===== config.mk =====
export PLATFORM = ihp-sg13g2
export DESIGN_NAME = reset_sequencer
export DESIGN_NICKNAME = d
export VERILOG_FILES = /design/src/rtl/reset_sequencer.sv
export SDC_FILE = /design/constraint.sdc
export NUM_CORES = 1
export LEC_CHECK = 0
export BUFFER_PORTS_ARGS = -buffer_cell sg13g2_buf_2
export CAP_MARGIN = 5
export CORE_UTILIZATION = 58
export CTS_BUF_LIST = sg13g2_buf_4 sg13g2_buf_8 sg13g2_buf_16
export DETAILED_ROUTE_END_ITERATION = 16
export PLACE_DENSITY = 0.78
export SETUP_SLACK_MARGIN = 0.5
export SKIP_LAST_GASP = 1
export SYNTH_ARGS = -nofsm -noshare
export SYNTH_HDL_FRONTEND = slang
export SYNTH_SLANG_ARGS = --single-unit

===== constraint.sdc =====
create_clock -name CLK -period 1.5 [get_ports CLK]
set_input_delay 0.3 -clock CLK [delete_from_list [all_inputs] [get_ports CLK]]
set_output_delay 0.3 -clock CLK [all_outputs]
set_load 0.05 [all_outputs]

===== src/rtl/reset_sequencer.sv =====
// reset_sequencer: staged reset release with software reset and watchdog.
//
// After any reset event all rst_out bits are held high for HOLD_CYCLES cycles.
// Bit 0 is then released, and each further bit follows STAGGER cycles after the
// previous one. When the last bit drops, ready rises and the block enters RUN.
// In RUN, a software request or a watchdog expiry restarts the whole sequence
// and is recorded in cause and boot_count.
//
// Ports:
//   CLK        in   sole clock, rising edge
//   reset      in   synchronous active-high block reset
//   sw_req     in   software reset request (honoured in RUN only)
//   wdt_en     in   watchdog enable (RUN only)
//   wdt_kick   in   watchdog restart strobe (RUN only)
//   rst_out    out  per-domain active-high reset, bit 0 released first
//   ready      out  high only when every rst_out bit is low
//   cause      out  last reset cause: 00 reset, 01 software, 10 watchdog
//   boot_count out  saturating count of software and watchdog resets
module reset_sequencer #(
    parameter int unsigned HOLD_CYCLES = 32,
    parameter int unsigned CHANNELS    = 2,
    parameter int unsigned STAGGER     = 4,
    parameter int unsigned WDT_CYCLES  = 1024
) (
    input  logic                CLK,
    input  logic                reset,
    input  logic                sw_req,
    input  logic                wdt_en,
    input  logic                wdt_kick,
    output logic [CHANNELS-1:0] rst_out,
    output logic                ready,
    output logic [1:0]          cause,
    output logic [7:0]          boot_count
);

    localparam int unsigned HoldW = (HOLD_CYCLES > 1) ? $clog2(HOLD_CYCLES) : 1;
    localparam int unsigned StgW  = (STAGGER > 1) ? $clog2(STAGGER) : 1;
    localparam int unsigned WdtW  = (WDT_CYCLES > 1) ? $clog2(WDT_CYCLES) : 1;

    localparam logic [HoldW-1:0] HoldLast = HoldW'(HOLD_CYCLES - 1);
    localparam logic [StgW-1:0]  StgLast  = StgW'(STAGGER - 1);
    localparam logic [WdtW-1:0]  WdtLast  = WdtW'(WDT_CYCLES - 1);

    localparam logic [1:0] CauseReset = 2'b00;
    localparam logic [1:0] CauseSw    = 2'b01;
    localparam logic [1:0] CauseWdt   = 2'b10;

    typedef enum logic [1:0] {StHold, StStage, StRun} state_e;

    state_e              state_q, state_d;
    logic [HoldW-1:0]    hold_q, hold_d;
    logic [StgW-1:0]     stg_q, stg_d;
    logic [WdtW-1:0]     wdt_q, wdt_d;
    logic [CHANNELS-1:0] rst_out_q, rst_out_d;
    logic                ready_q, ready_d;
    logic [1:0]          cause_q, cause_d;
    logic [7:0]          boot_q, boot_d;

    // Released bits are always the low ones, so a left shift drops the next
    // channel in ascending order without tracking a channel index.
    logic [CHANNELS-1:0] rst_shift;
    logic                expire;

    assign rst_shift = rst_out_q << 1;
    assign expire    = wdt_en && !wdt_kick && (wdt_q == WdtLast);

    always_comb begin
        state_d   = state_q;
        hold_d    = hold_q;
        stg_d     = stg_q;
        wdt_d     = wdt_q;
        rst_out_d = rst_out_q;
        ready_d   = ready_q;
        cause_d   = cause_q;
        boot_d    = boot_q;

        unique case (state_q)
            StHold: begin
                if (hold_q == HoldLast) begin
                    hold_d    = '0;
                    stg_d     = '0;
                    rst_out_d = rst_shift;
                    // Single-channel builds go straight to RUN.
                    if (rst_shift == '0) begin
                        ready_d = 1'b1;
                        state_d = StRun;
                    end else begin
                        state_d = StStage;
                    end
                end else begin
                    hold_d = hold_q + 1'b1;
                end
            end
            StStage: begin
                if (stg_q == StgLast) begin
                    stg_d     = '0;
                    rst_out_d = rst_shift;
                    if (rst_shift == '0) begin
                        ready_d = 1'b1;
                        state_d = StRun;
                    end
                end else begin
                    stg_d = stg_q + 1'b1;
                end
            end
            StRun: begin
                if (sw_req || expire) begin
                    state_d   = StHold;
                    hold_d    = '0;
                    stg_d     = '0;
                    wdt_d     = '0;
                    rst_out_d = '1;
                    ready_d   = 1'b0;
                    // Software request takes priority over a coincident expiry.
                    cause_d   = sw_req ? CauseSw : CauseWdt;
                    if (boot_q != 8'hFF) begin
                        boot_d = boot_q + 8'd1;
                    end
                end else if (!wdt_en || wdt_kick) begin
                    wdt_d = '0;
                end else begin
                    // Not expired, so wdt_q < WdtLast here and cannot wrap.
                    wdt_d = wdt_q + 1'b1;
                end
            end
            default: begin
                state_d   = StHold;
                hold_d    = '0;
                rst_out_d = '1;
                ready_d   = 1'b0;
            end
        endcase
    end

    always_ff @(posedge CLK) begin
        if (reset) begin
            state_q   <= StHold;
            hold_q    <= '0;
            stg_q     <= '0;
            wdt_q     <= '0;
            rst_out_q <= '1;
            ready_q   <= 1'b0;
            cause_q   <= CauseReset;
            boot_q    <= 8'd0;
        end else begin
            state_q   <= state_d;
            hold_q    <= hold_d;
            stg_q     <= stg_d;
            wdt_q     <= wdt_d;
            rst_out_q <= rst_out_d;
            ready_q   <= ready_d;
            cause_q   <= cause_d;
            boot_q    <= boot_d;
        end
    end

    assign rst_out    = rst_out_q;
    assign ready      = ready_q;
    assign cause      = cause_q;
    assign boot_count = boot_q;

endmodule


# ---- After elaboration in Yosys (flattened, before gate mapping)
# Index checks and enable logic that the tools add are counted.
dict set report word_totals {
  rom_bits 0
  n_memories 0
  input_bits 5
  ff_bits 32
  ramBits 0
  output_inout_bits 13
  word_cells 62
  latch_bits 0
}
dict set report classes {
  n_bitwise 1
  muxes 24
  multipliers 0
  reduce_logical 15
  n_lt_le_gt_ge 0
  n_eq_ne 10
  shifts 0
  addsub 4
  n_div 0
}
# operator count
set ops {}
lappend ops {{$mux 2} 11}
lappend ops {{$mux 10} 2}
lappend ops {{$pmux 2 s3} 3}
lappend ops {{$pmux 5 s3} 1}
lappend ops {{$add 10x1->10 const B} 1}
lappend ops {{$eq 10x10->1 const B} 1}
lappend ops {{$mux 5} 2}
lappend ops {{$reduce_and 3->1} 3}
lappend ops {{$add 8x1->8 const B} 1}
lappend ops {{$ne 2x2->1 const B} 4}
lappend ops {{$ne 8x8->1 const B} 1}
lappend ops {{$add 5x1->5 const B} 1}
lappend ops {{$eq 5x5->1 const B} 1}
lappend ops {{$eq 2x2->1 const B} 2}
lappend ops {{$logic_not 2->1} 2}
lappend ops {{$mux 1} 4}
lappend ops {{$reduce_and 2->1} 2}
lappend ops {{$reduce_and 4->1} 1}
lappend ops {{$pmux 1 s3} 1}
lappend ops {{$reduce_bool 3->1} 1}
lappend ops {{$add 2x1->2 const B} 1}
lappend ops {{$eq 2x1->1 const B} 1}
lappend ops {{$logic_and 1x1->1} 2}
lappend ops {{$logic_not 1->1} 2}
lappend ops {{other kinds (2)} 3}

# ---- Longest topological paths before layout
# Gate-level depths: netlist (run 1).
dict set report logic_depth {
  depth_word 6
  mapped_depth 7
  mapped_depth_nobuf 5
}

# ---- Least setup slack after synthesis (run 1)
# Ideal clock, no wire load.
dict set report synth_timing {
  path_type {reg-to-reg}
  from {register boot_q[1], in the netlist boot_count[1]}
  to {register boot_q[3], in the netlist boot_count[3]}
  stages_incl_launch_ff 6
  path_slack_ns 0.356
  t_arrival_ns 1.018
  period_less_slack_ns 1.144
  required_time_ns 1.374
  setup_ns 0.126
  n_path_buf 0
  path_cell_list {dfrbpq_1 -> and4_1 -> nand4_1 -> nand4_1 -> or3_1 -> a21oi_1}
}
dict set report synth_via {
  elab_chain_len 2
  word_cells_on_any_way 3
  cone_classes {add/sub (1); eq/ne (1); reduce/logical (1)}
}
# item line_no
set synth_rtl {}
lappend synth_rtl {{start: declaration} 57} ;# logic [7:0] boot_q, boot_d;
lappend synth_rtl {{start signal: assignment} 153} ;# boot_q <= boot_d;
lappend synth_rtl {{parallel branches: the longest is 2 deep, another holds $add 8x1->8} --}
# Several ways; the timed one is not identified.
# A chain may end at the register's enable or synchronous reset.

# ---- Final worst setup path (run 1)
dict set report layout_timing {
  from {register wdt_q[1]}
  to {register boot_q[1], in the netlist boot_count[1]}
}
dict set report layout_via {
  elab_chain_len 4
}
# item line_no
set layout_rtl {}
lappend layout_rtl {{start: declaration} 53} ;# logic [WdtW-1:0] wdt_q, wdt_d;
lappend layout_rtl {{start signal: assignment} 149} ;# wdt_q <= wdt_d;
lappend layout_rtl {{$eq 10x10->1} 65} ;# assign expire = wdt_en && !wdt_kick && (wdt_q == WdtLast);
lappend layout_rtl {{$logic_and 1x1->1} 65}
lappend layout_rtl {{$logic_or 1x1->1} 107} ;# if (sw_req || expire) begin
lappend layout_rtl {{$reduce_and 3->1 (no source line)} --}
# Every way passes these cells.

==> results.sh, run 1 <==
export IMPL_numCtsBuffers=9
export IMPL_grt_max_degree=9
export IMPL_track_usage_pct=7.67
export IMPL_yosysSeqAreaShare_pct=51.6
export IMPL_fmax_mhz=837
export IMPL_synth_area_leader_cell="dfrbpq_1"
export IMPL_die_w_um=107
export IMPL_hold_path_depth=2
export IMPL_slew_viol_final=0
export IMPL_grt_pass1_wl_um=9350
export IMPL_ant_nets=0
export IMPL_p_leak_nw=82.7
export IMPL_yosys_cell_types_count=33
export IMPL_tritoncts="done"
export IMPL_fillers=181
export IMPL_drc=0
export IMPL_drive_above_1_share_pct=27.9
export IMPL_crit_arrival_ns=1.28
export IMPL_drv_fanout=0
export IMPL_hold_path_class="in -> reg"
export IMPL_antennaDiodeCount=0
export IMPL_finalNonFillerCells=280
export IMPL_rsz0062_at_grt="yes"
export IMPL_hold_violations=0
export IMPL_tns_ns=0
export IMPL_dp_slack_ns=0.211
export IMPL_rows=18
export IMPL_reg2reg_slack_ns=0.31
export IMPL_ys_ff_latch=32
export IMPL_grt_ovfl_total=0
export IMPL_tap_cells=0
export IMPL_reg2reg_from="wdt_q[1]"
export IMPL_io_pins=18
export IMPL_drv_cap=0
export IMPL_portBuffers=17
export IMPL_syn_cell_area_um2=3040
export IMPL_setup_violations=0
export IMPL_antenna_found_initial=0
export IMPL_area_growth_syn_to_layout_pct=31.5
export IMPL_cts_sinks=32
export IMPL_htreeDepth=3
export IMPL_die_area_um2=11500
export IMPL_fin_crit_ns=1.19
export IMPL_clock_latency_ns=0.22
export IMPL_worstSetupEndpointType="flip-flop"
export IMPL_initial_core_util_pct=62.0
export IMPL_worst_slew_pin_slew_ns=0.232
export IMPL_routed_wl_um=6330
export IMPL_r2r_end="boot_count[1]"
export IMPL_power_density_nw_per_um2=417
export IMPL_viasPerCell=5.95
export IMPL_routedWlPerCell_um=22.6
export IMPL_nets=280
export IMPL_gp_congestion=0.489
export IMPL_crit_type="reg -> reg"
export IMPL_ys_warnings_count=1
export IMPL_dp_cells=232
export IMPL_min_to="wdt_q[0]"
export IMPL_path_clk_slew_ns=0.04
export IMPL_vdd_drop_max_v=0.00357
export IMPL_rr_worst_depth=7
export IMPL_die_h_um=107
export IMPL_status="finished, final reports clean"
export IMPL_p_total_mw=1.66
export IMPL_startpoint_type="flip-flop"
export IMPL_slew_headroom_pct=90.7
export IMPL_cts_path_max_buffers=2
export IMPL_crit_required_ns=1.59
export IMPL_crit_path_start="wdt_q[1]"
export IMPL_min_period_over_period_pct=79.7
export IMPL_utilization_pct=81.6
export IMPL_dp_hpwl_um=3520
export IMPL_synth_top_area_share_pct=51.6
export IMPL_fin_skew_ns=0.00530
export IMPL_synth_main_ff_cell="dfrbpq_1"
export IMPL_drtPass1Iterations=4
export IMPL_netlist_top_cells_area="dfrbpq_1 (52%), nor2_1 (5.7%), a21oi_1 (3.9%)"
export IMPL_first_global_vias=1551
export IMPL_netlist_instances=179
export IMPL_synth_commonest_cells="dfrbpq_1 (32), nor2_1 (24), a21oi_1 (13), o21ai_1 (13)"
export IMPL_cp_max_fo=7
export IMPL_core_um2=4900
export IMPL_yosys_cell_count_top_type="dfrbpq_1"
export IMPL_vias=1667
export IMPL_synth_avg_cell_area_um2=17.0
export IMPL_drtIter0Drc=177
export IMPL_setup_ws_ns=0.305
export IMPL_cts_root_buf="buf_4"
export IMPL_hold_start="reset"
## routing by layer
metal	wire (um)	vias to the layer above	track usage, %	part of all wire (%)
Metal1	-	817	-	-
Metal2	3340	748	21.0	53
Metal3	2410	102	10.7	38
Metal4	575	0	0.341	9.1
Metal5	0	-	0	0
## what timing repair did
| action | CTS | global route |
|---|---|---|
| pin swaps | 28 | 10 |
| endpoints found under the hold margin | 0 | 0 |
| gates resized for setup | 29 | 11 |
| setup endpoints to repair | 32 | 32 |
| setup buffers | 29 | 3 |
| hold buffers | 0 | 0 |
## layout by cell type (no fill, tap or decap), types with 2 or more instances in the layout
cell type  synthesis  layout
nand3b_1           2       2
nor2_1            24      16
dfrbpq_2           0      16
or3_1              7       7
and2_1             4       4
nor2b_1            4       2
o21ai_1           13      13
nor2b_2            0       2
dfrbpq_1          32      16
a21oi_2            1       6
nand2b_1           3       2
a21oi_1           13       8
xor2_1             5       5
buf_1              2      30
nor2_2             0       8
nor3_2             1       4
nand3_1            9       9
a22oi_1            8       8
inv_1              9      16
nand2_1            7       7
tiehi              1      32
xnor2_1            6       6
and4_1             2       2
buf_8              2       2
mux2_1             2       2
nand4_1            6       6
and3_1             3       3
buf_4              1      11
buf_2              0      25
nor4_1             2       2
## sequential cells by signal, indices dropped and copies added (netlist names)
name	flops
rst_out	2
ready	1
cause	2
boot_count	8
stg_q	2
state_q	2
wdt_q	10
hold_q	5
## where the power goes
| group | internal, mW | total, mW | switching, mW |
|---|---|---|---|
| logic | 0.0162 | 0.0510 | 0.0348 |
| registers | 1.16 | 1.16 | 0.00603 |
| clock network | 0.233 | 0.452 | 0.218 |
| total | 1.40 | 1.66 | 0.259 |
## worst max-delay path, stage by stage (launching register included)
cell	delay, ns
dfrbpq_2	0.19
nand4_1	0.15
buf_2	0.12
nor2_2	0.07
a22oi_1	0.12
buf_2	0.14
or3_1	0.16
a21oi_2	0.09
## cell type report
cell class / instances / area [um^2] / share of cell area [%]
clock buffers: 9 / 131 / 3.27
clock inverters: 7 / 38.1 / 0.954
multi-input cells: 131 / 1420 / 35.6
tie cells: 32 / 232 / 5.81
flip-flops and latches: 32 / 1600 / 40.0
inverters: 10 / 56.2 / 1.41
repair buffers: 59 / 521 / 13.0
## logic make-up (layout without fill, tap and decap cells)
group | after synthesis | after routing | share of synthesized area, %
buffers and inverters | 15 | 85 | 4.36
multiplexers | 2 | 2 | 1.19
other | 1 | 32 | 0.239
XOR/XNOR | 11 | 11 | 5.26
AO/OA/AOI/OAI | 37 | 37 | 12.0
flip-flops | 32 | 32 | 51.6
AND/OR/NAND/NOR | 81 | 81 | 25.3
## how the worst max path moves through the flow
stage,to,cells after the start
global route,boot_count[1],7
detailed placement,boot_count[0],7
global placement,boot_count[0],7
CTS,hold_q[0],7
finish,boot_count[1],7
floorplan,ready,6
## per-stage QoR
step,instance area (um^2),hold WS [ns]
5_1_grt,4000,0.217
6_report,4000,0.242
3_5_place_dp,3430,0.284
2_1_floorplan,3280,0.262
3_3_place_gp,3430,0.276
4_1_cts,3930,0.226
No activity file was read; power rests on OpenSTA's default activity.
==> inputs of run 2 (changes only) <==
- clock period: 1.5 -> 1.2 ns (I/O delays scaled with it)
==> run 2 against run 1 <==
Compared with the run above: fmax is 3.3% lower; the run now ends with negative setup slack unresolved; die area did not move; global-route usage up 0.34 points; worst hold slack got worse by 0.021 ns; sequential power is 25% higher; total power increased by 27%; critical endpoint is now rst_out[0]; clock power up 29%; non-clock buffer count is 26 higher.
==> results.sh, run 2 (synthesized netlist as in run 1, its figures left out) <==
export IMPL_portBuffers=17
export IMPL_tap_cells=0
export IMPL_dp_hpwl_um=3730
export IMPL_die_w_um=107
export IMPL_cts_path_max_buffers=2
export IMPL_crit_arrival_ns=1.34
export IMPL_cts_sinks=32
export IMPL_drtIter0Drc=244
export IMPL_setup_ws_ns=-0.0359
export IMPL_reg2reg_slack_ns=-0.04
export IMPL_crit_slowest_cell="dfrbpq_2"
export IMPL_hold_path_depth=2
export IMPL_io_pins=18
export IMPL_crit_chain="nand3_1, buf_1, nor4_2, nor3_2, buf_2, o21ai_1, a21o_1"
export IMPL_p_total_mw=2.11
export IMPL_tritoncts="done"
export IMPL_cp_max_fo=4
export IMPL_dp_slack_ns=-0.00585
export IMPL_slew_headroom_pct=92.2
export IMPL_postLayoutCellArea_um2=4390
export IMPL_clock_latency_ns=0.22
export IMPL_holdWs_ns=0.221
export IMPL_fin_skew_ns=0.00675
export IMPL_core_um2=4900
export IMPL_layout_commonest_cell="buf_1"
export IMPL_die_h_um=107
export IMPL_min_period_over_period_pct=103
export IMPL_p_clk_share_pct=27.7
export IMPL_drv_fanout=0
export IMPL_finalNonFillerCells=306
export IMPL_routed_wl_um=7450
export IMPL_grt_pass1_wl_um=9880
export IMPL_startpoint_type="flip-flop"
export IMPL_cp_num_cells=7
export IMPL_rsz0062_at_grt="yes"
export IMPL_rr_worst_depth=7
export IMPL_routedWlPerCell_um=24.3
export IMPL_gp_congestion=0.472
export IMPL_initial_core_util_pct=62.0
export IMPL_vias=1839
export IMPL_grt_ovfl_total=0
export IMPL_fin_crit_ns=1.24
export IMPL_drv_cap=0
export IMPL_worst_slew_pin_slew_ns=0.196
export IMPL_crit_required_ns=1.30
export IMPL_numCtsBuffers=9
export IMPL_grt_max_degree=9
export IMPL_nets=306
export IMPL_status="finished, violations left"
export IMPL_worstSetupEndpointType="flip-flop"
export IMPL_rows=18
export IMPL_final_cell_mix="buf_1 (53), tiehi (32), dfrbpq_2 (27)"
export IMPL_placed_area_um2=3480
export IMPL_r2r_end="rst_out[0]"
export IMPL_min_to="stg_q[0]"
export IMPL_path_clk_slew_ns=0.05
export IMPL_slowest_delay_ns=0.20
export IMPL_largest_reg_flops=10
export IMPL_power_density_nw_per_um2=479
export IMPL_vdd_drop_max_v=0.00807
export IMPL_fmax_mhz=809
export IMPL_drive_above_1_share_pct=30.4
export IMPL_hold_path_class="in -> reg"
export IMPL_area_growth_syn_to_layout_pct=44.6
export IMPL_antenna_found_initial=0
export IMPL_cts_root_buf="buf_4"
export IMPL_reg2reg_from="wdt_q[5]"
export IMPL_drc=0
export IMPL_hold_start="reset"
export IMPL_path_buf_inv=2
export IMPL_regMostFlops="wdt_q"
export IMPL_first_global_vias=1605
export IMPL_swShare_pct=16.4
export IMPL_p_seq_share_pct=68.8
export IMPL_tns_ns=-0.0922
export IMPL_hold_violations=0
export IMPL_htreeDepth=3
export IMPL_p_leak_nw=73.3
export IMPL_track_usage_pct=8.01
export IMPL_antennaDiodeCount=0
export IMPL_setup_violations=9
export IMPL_cpLargestDelayFamily="simple AND/OR/NAND/NOR gates"
export IMPL_holdBufCountCts=0
export IMPL_p_sw_mw=0.345
export IMPL_crit_type="reg -> reg"
export IMPL_p_comb_share_pct=3.5
export IMPL_intPower_mw=1.76
export IMPL_ant_nets=0
export IMPL_die_area_um2=11500
export IMPL_viasPerCell=6.01
export IMPL_drtPass1Iterations=4
export IMPL_utilization_pct=89.7
export IMPL_dp_cells=237
export IMPL_slew_viol_final=0
export IMPL_violations="negative setup slack"
## run 2: cell count changes in the layout (fill, tap and decap cells not counted), sizes merged
cell	delta
buf	+26
## run 2: power groups by stage
| stage | clock (mW) | combinational (mW) | sequential, mW |
|---|---|---|---|
| after global routing | 0.635 | 0.0796 | 1.45 |
| after detailed placement | 0 | 0.0512 | 1.47 |
| after CTS | 0.573 | 0.0588 | 1.45 |
| final | 0.584 | 0.0727 | 1.45 |
| after global placement | 0 | 0.0503 | 1.46 |
| after floorplan | 0 | 0.0365 | 1.46 |
## run 2: timing repair
item	4_1_cts	5_1_grt
pin swaps	31	20
setup endpoints to repair	45	45
setup buffers	31	22
gates resized for setup	53	21
## run 2: worst max path at each step
stage | from | end | slack [ns]
6_report | wdt_q[5] | rst_out[0] | -0.04
3_3_place_gp | wdt_kick | boot_count[4] | 0.06
5_1_grt | wdt_q[5] | rst_out[0] | -0.09
4_1_cts | wdt_q[7] | boot_count[2] | 0.10
2_1_floorplan | wdt_kick | rst_out[0] | 0.16
3_5_place_dp | wdt_kick | boot_count[4] | -0.006
## run 2: routing by layer
metal   GRT usage (%)  vias to the layer above  wire length (um)
Metal3           9.96                      125              2560
Metal1              -                      866                 -
Metal5              0                        -                 0
Metal2           23.6                      848              3970
Metal4          0.298                        0               929
## run 2: layout make-up
type / count / area, um^2
inverter: 10 / 56.2
clock inverter: 7 / 38.1
tie: 32 / 232
timing repair buffer: 85 / 898
multi-input combinational: 131 / 1420
clock buffer: 9 / 131
fill: 126 / 506
sequential: 32 / 1620
==> inputs of run 3 (changes only) <==
- MAX_ROUTING_LAYER: not set -> Metal4
- SETUP_SLACK_MARGIN: 0.5 -> not set
- clock period: 1.2 -> 1.3 ns (I/O delays scaled with it)
==> run 3 against run 2 <==
Compared with the run above: the flow now finishes without violations; flip-flop and latch count unchanged; clock skew decreased by 0.0011 ns; setup slack better by 0.15 ns; global-route usage rose by 1.5 points.
==> results.sh, run 3 (synthesized netlist as in run 1, its figures left out) <==
export IMPL_status="finished, final reports clean"
export IMPL_ant_nets=0
export IMPL_initial_core_util_pct=62.0
export IMPL_first_global_vias=1423
export IMPL_wl_metal3_um=2000
export IMPL_grt_ovfl_total=0
export IMPL_routedWlPerCell_um=20.5
export IMPL_p_total_mw=1.85
export IMPL_rsz0062_at_grt="no"
export IMPL_crit_path_start="wdt_q[1]"
export IMPL_p_leak_nw=96.8
export IMPL_viasPerCell=5.78
export IMPL_drt_metal2_wl_um=2870
export IMPL_drv_cap=0
export IMPL_min_period_over_period_pct=91.4
export IMPL_antennaDiodeCount=0
export IMPL_area_growth_syn_to_layout_pct=19.1
export IMPL_wl_metal4_um=223
export IMPL_worst_slew_pin_slew_ns=0.301
export IMPL_dp_hpwl_um=3810
export IMPL_crit_arrival_ns=1.27
export IMPL_drv_fanout=0
export IMPL_fmax_mhz=842
export IMPL_startpoint_type="flip-flop"
export IMPL_hold_path_class="in -> reg"
export IMPL_drive_above_1_share_pct=13.7
export IMPL_power_density_nw_per_um2=513
export IMPL_die_h_um=107
export IMPL_numCtsBuffers=9
export IMPL_slew_headroom_pct=88.0
export IMPL_htreeDepth=3
export IMPL_drc=0
export IMPL_holdWs_ns=0.224
export IMPL_cts_sinks=32
export IMPL_final_cell_mix="dfrbpq_1 (32), tiehi (32), nor2_1 (24)"
export IMPL_tap_cells=0
export IMPL_fin_crit_ns=1.19
export IMPL_fin_skew_ns=0.00565
export IMPL_die_area_um2=11500
export IMPL_cp_max_fo=6
export IMPL_path_clk_slew_ns=0.04
export IMPL_drtIter0Drc=189
export IMPL_dp_cells=239
export IMPL_core_um2=4900
export IMPL_dp_slack_ns=0.0782
export IMPL_reg2reg_from="wdt_q[1]"
export IMPL_grt_max_degree=9
export IMPL_holdBufCountCts=0
export IMPL_vias=1439
export IMPL_antenna_found_initial=0
export IMPL_setup_violations=0
export IMPL_vdd_drop_max_v=0.00521
export IMPL_io_pins=18
export IMPL_track_usage_pct=9.50
export IMPL_slew_viol_final=0
export IMPL_tns_ns=0
export IMPL_hold_violations=0
export IMPL_crit_required_ns=1.38
export IMPL_gp_congestion=0.583
export IMPL_setup_ws_ns=0.112
export IMPL_grt_pass1_wl_um=8520
export IMPL_portBuffers=17
export IMPL_crit_type="reg -> reg"
export IMPL_rows=18
export IMPL_cts_path_max_buffers=2
export IMPL_tritoncts="done"
export IMPL_drtPass1Iterations=4
export IMPL_finalNonFillerCells=249
export IMPL_nets=256
export IMPL_die_w_um=107
export IMPL_clock_latency_ns=0.21
export IMPL_largest_reg_flops=10
export IMPL_hold_start="reset"
export IMPL_regMostFlops="wdt_q"
export IMPL_fillers=227
export IMPL_cts_root_buf="buf_4"
export IMPL_routed_wl_um=5100
export IMPL_worstSetupEndpointType="flip-flop"
-- run 3: worst paths after layout --
check,end,cells after the start,slack (ns)
min reg2reg,wdt_q[9],2,0.29
max reg2reg,boot_count[4],6,0.11
max,boot_count[4],6,0.11
min,stg_q[0],2,0.22
-- run 3: layout make-up --
cell class                 instances  area (um^2)  area share [%]
clock buffer                       9          131            3.61
inverter                          10         56.2            1.56
multi-input combinational        131         1340            37.1
sequential                        32         1570            43.4
tie                               32          232            6.42
timing repair buffer              35          287            7.93
-- run 3: what timing repair did --
action / in CTS / in global routing
resized for setup: 0 / 3
setup endpoints to repair: 0 / 9
setup buffers: 0 / 1
-- run 3: worst max-delay path, cell delays in order (launching register included) --
cell      delay [ns]
dfrbpq_1        0.23
nand4_1         0.19
nor2_1          0.12
a22oi_1         0.12
buf_1           0.15
or3_1           0.16
a21oi_1         0.08
-- run 3: stage by stage --
stage / instance area [um^2] / utilization [%]
floorplan: 3260 / -
global placement: 3460 / 70.7
detailed placement: 3460 / 70.7
CTS: 3590 / 73.4
global route: 3620 / 73.8
finish: 3620 / 73.8
-- run 3: routing by layer --
layer	vias to the layer above	share of wire (%)	GRT usage (%)
Metal1	765	-	-
Metal2	632	56	19.1
Metal3	42	39	9.41
Metal4	0	4.4	0
Metal5	-	0	-
-- run 3: report_power, final --
part,switching (mW),internal (mW)
sequential,0.00723,1.33
combinational,0.0354,0.0159
clock,0.212,0.252
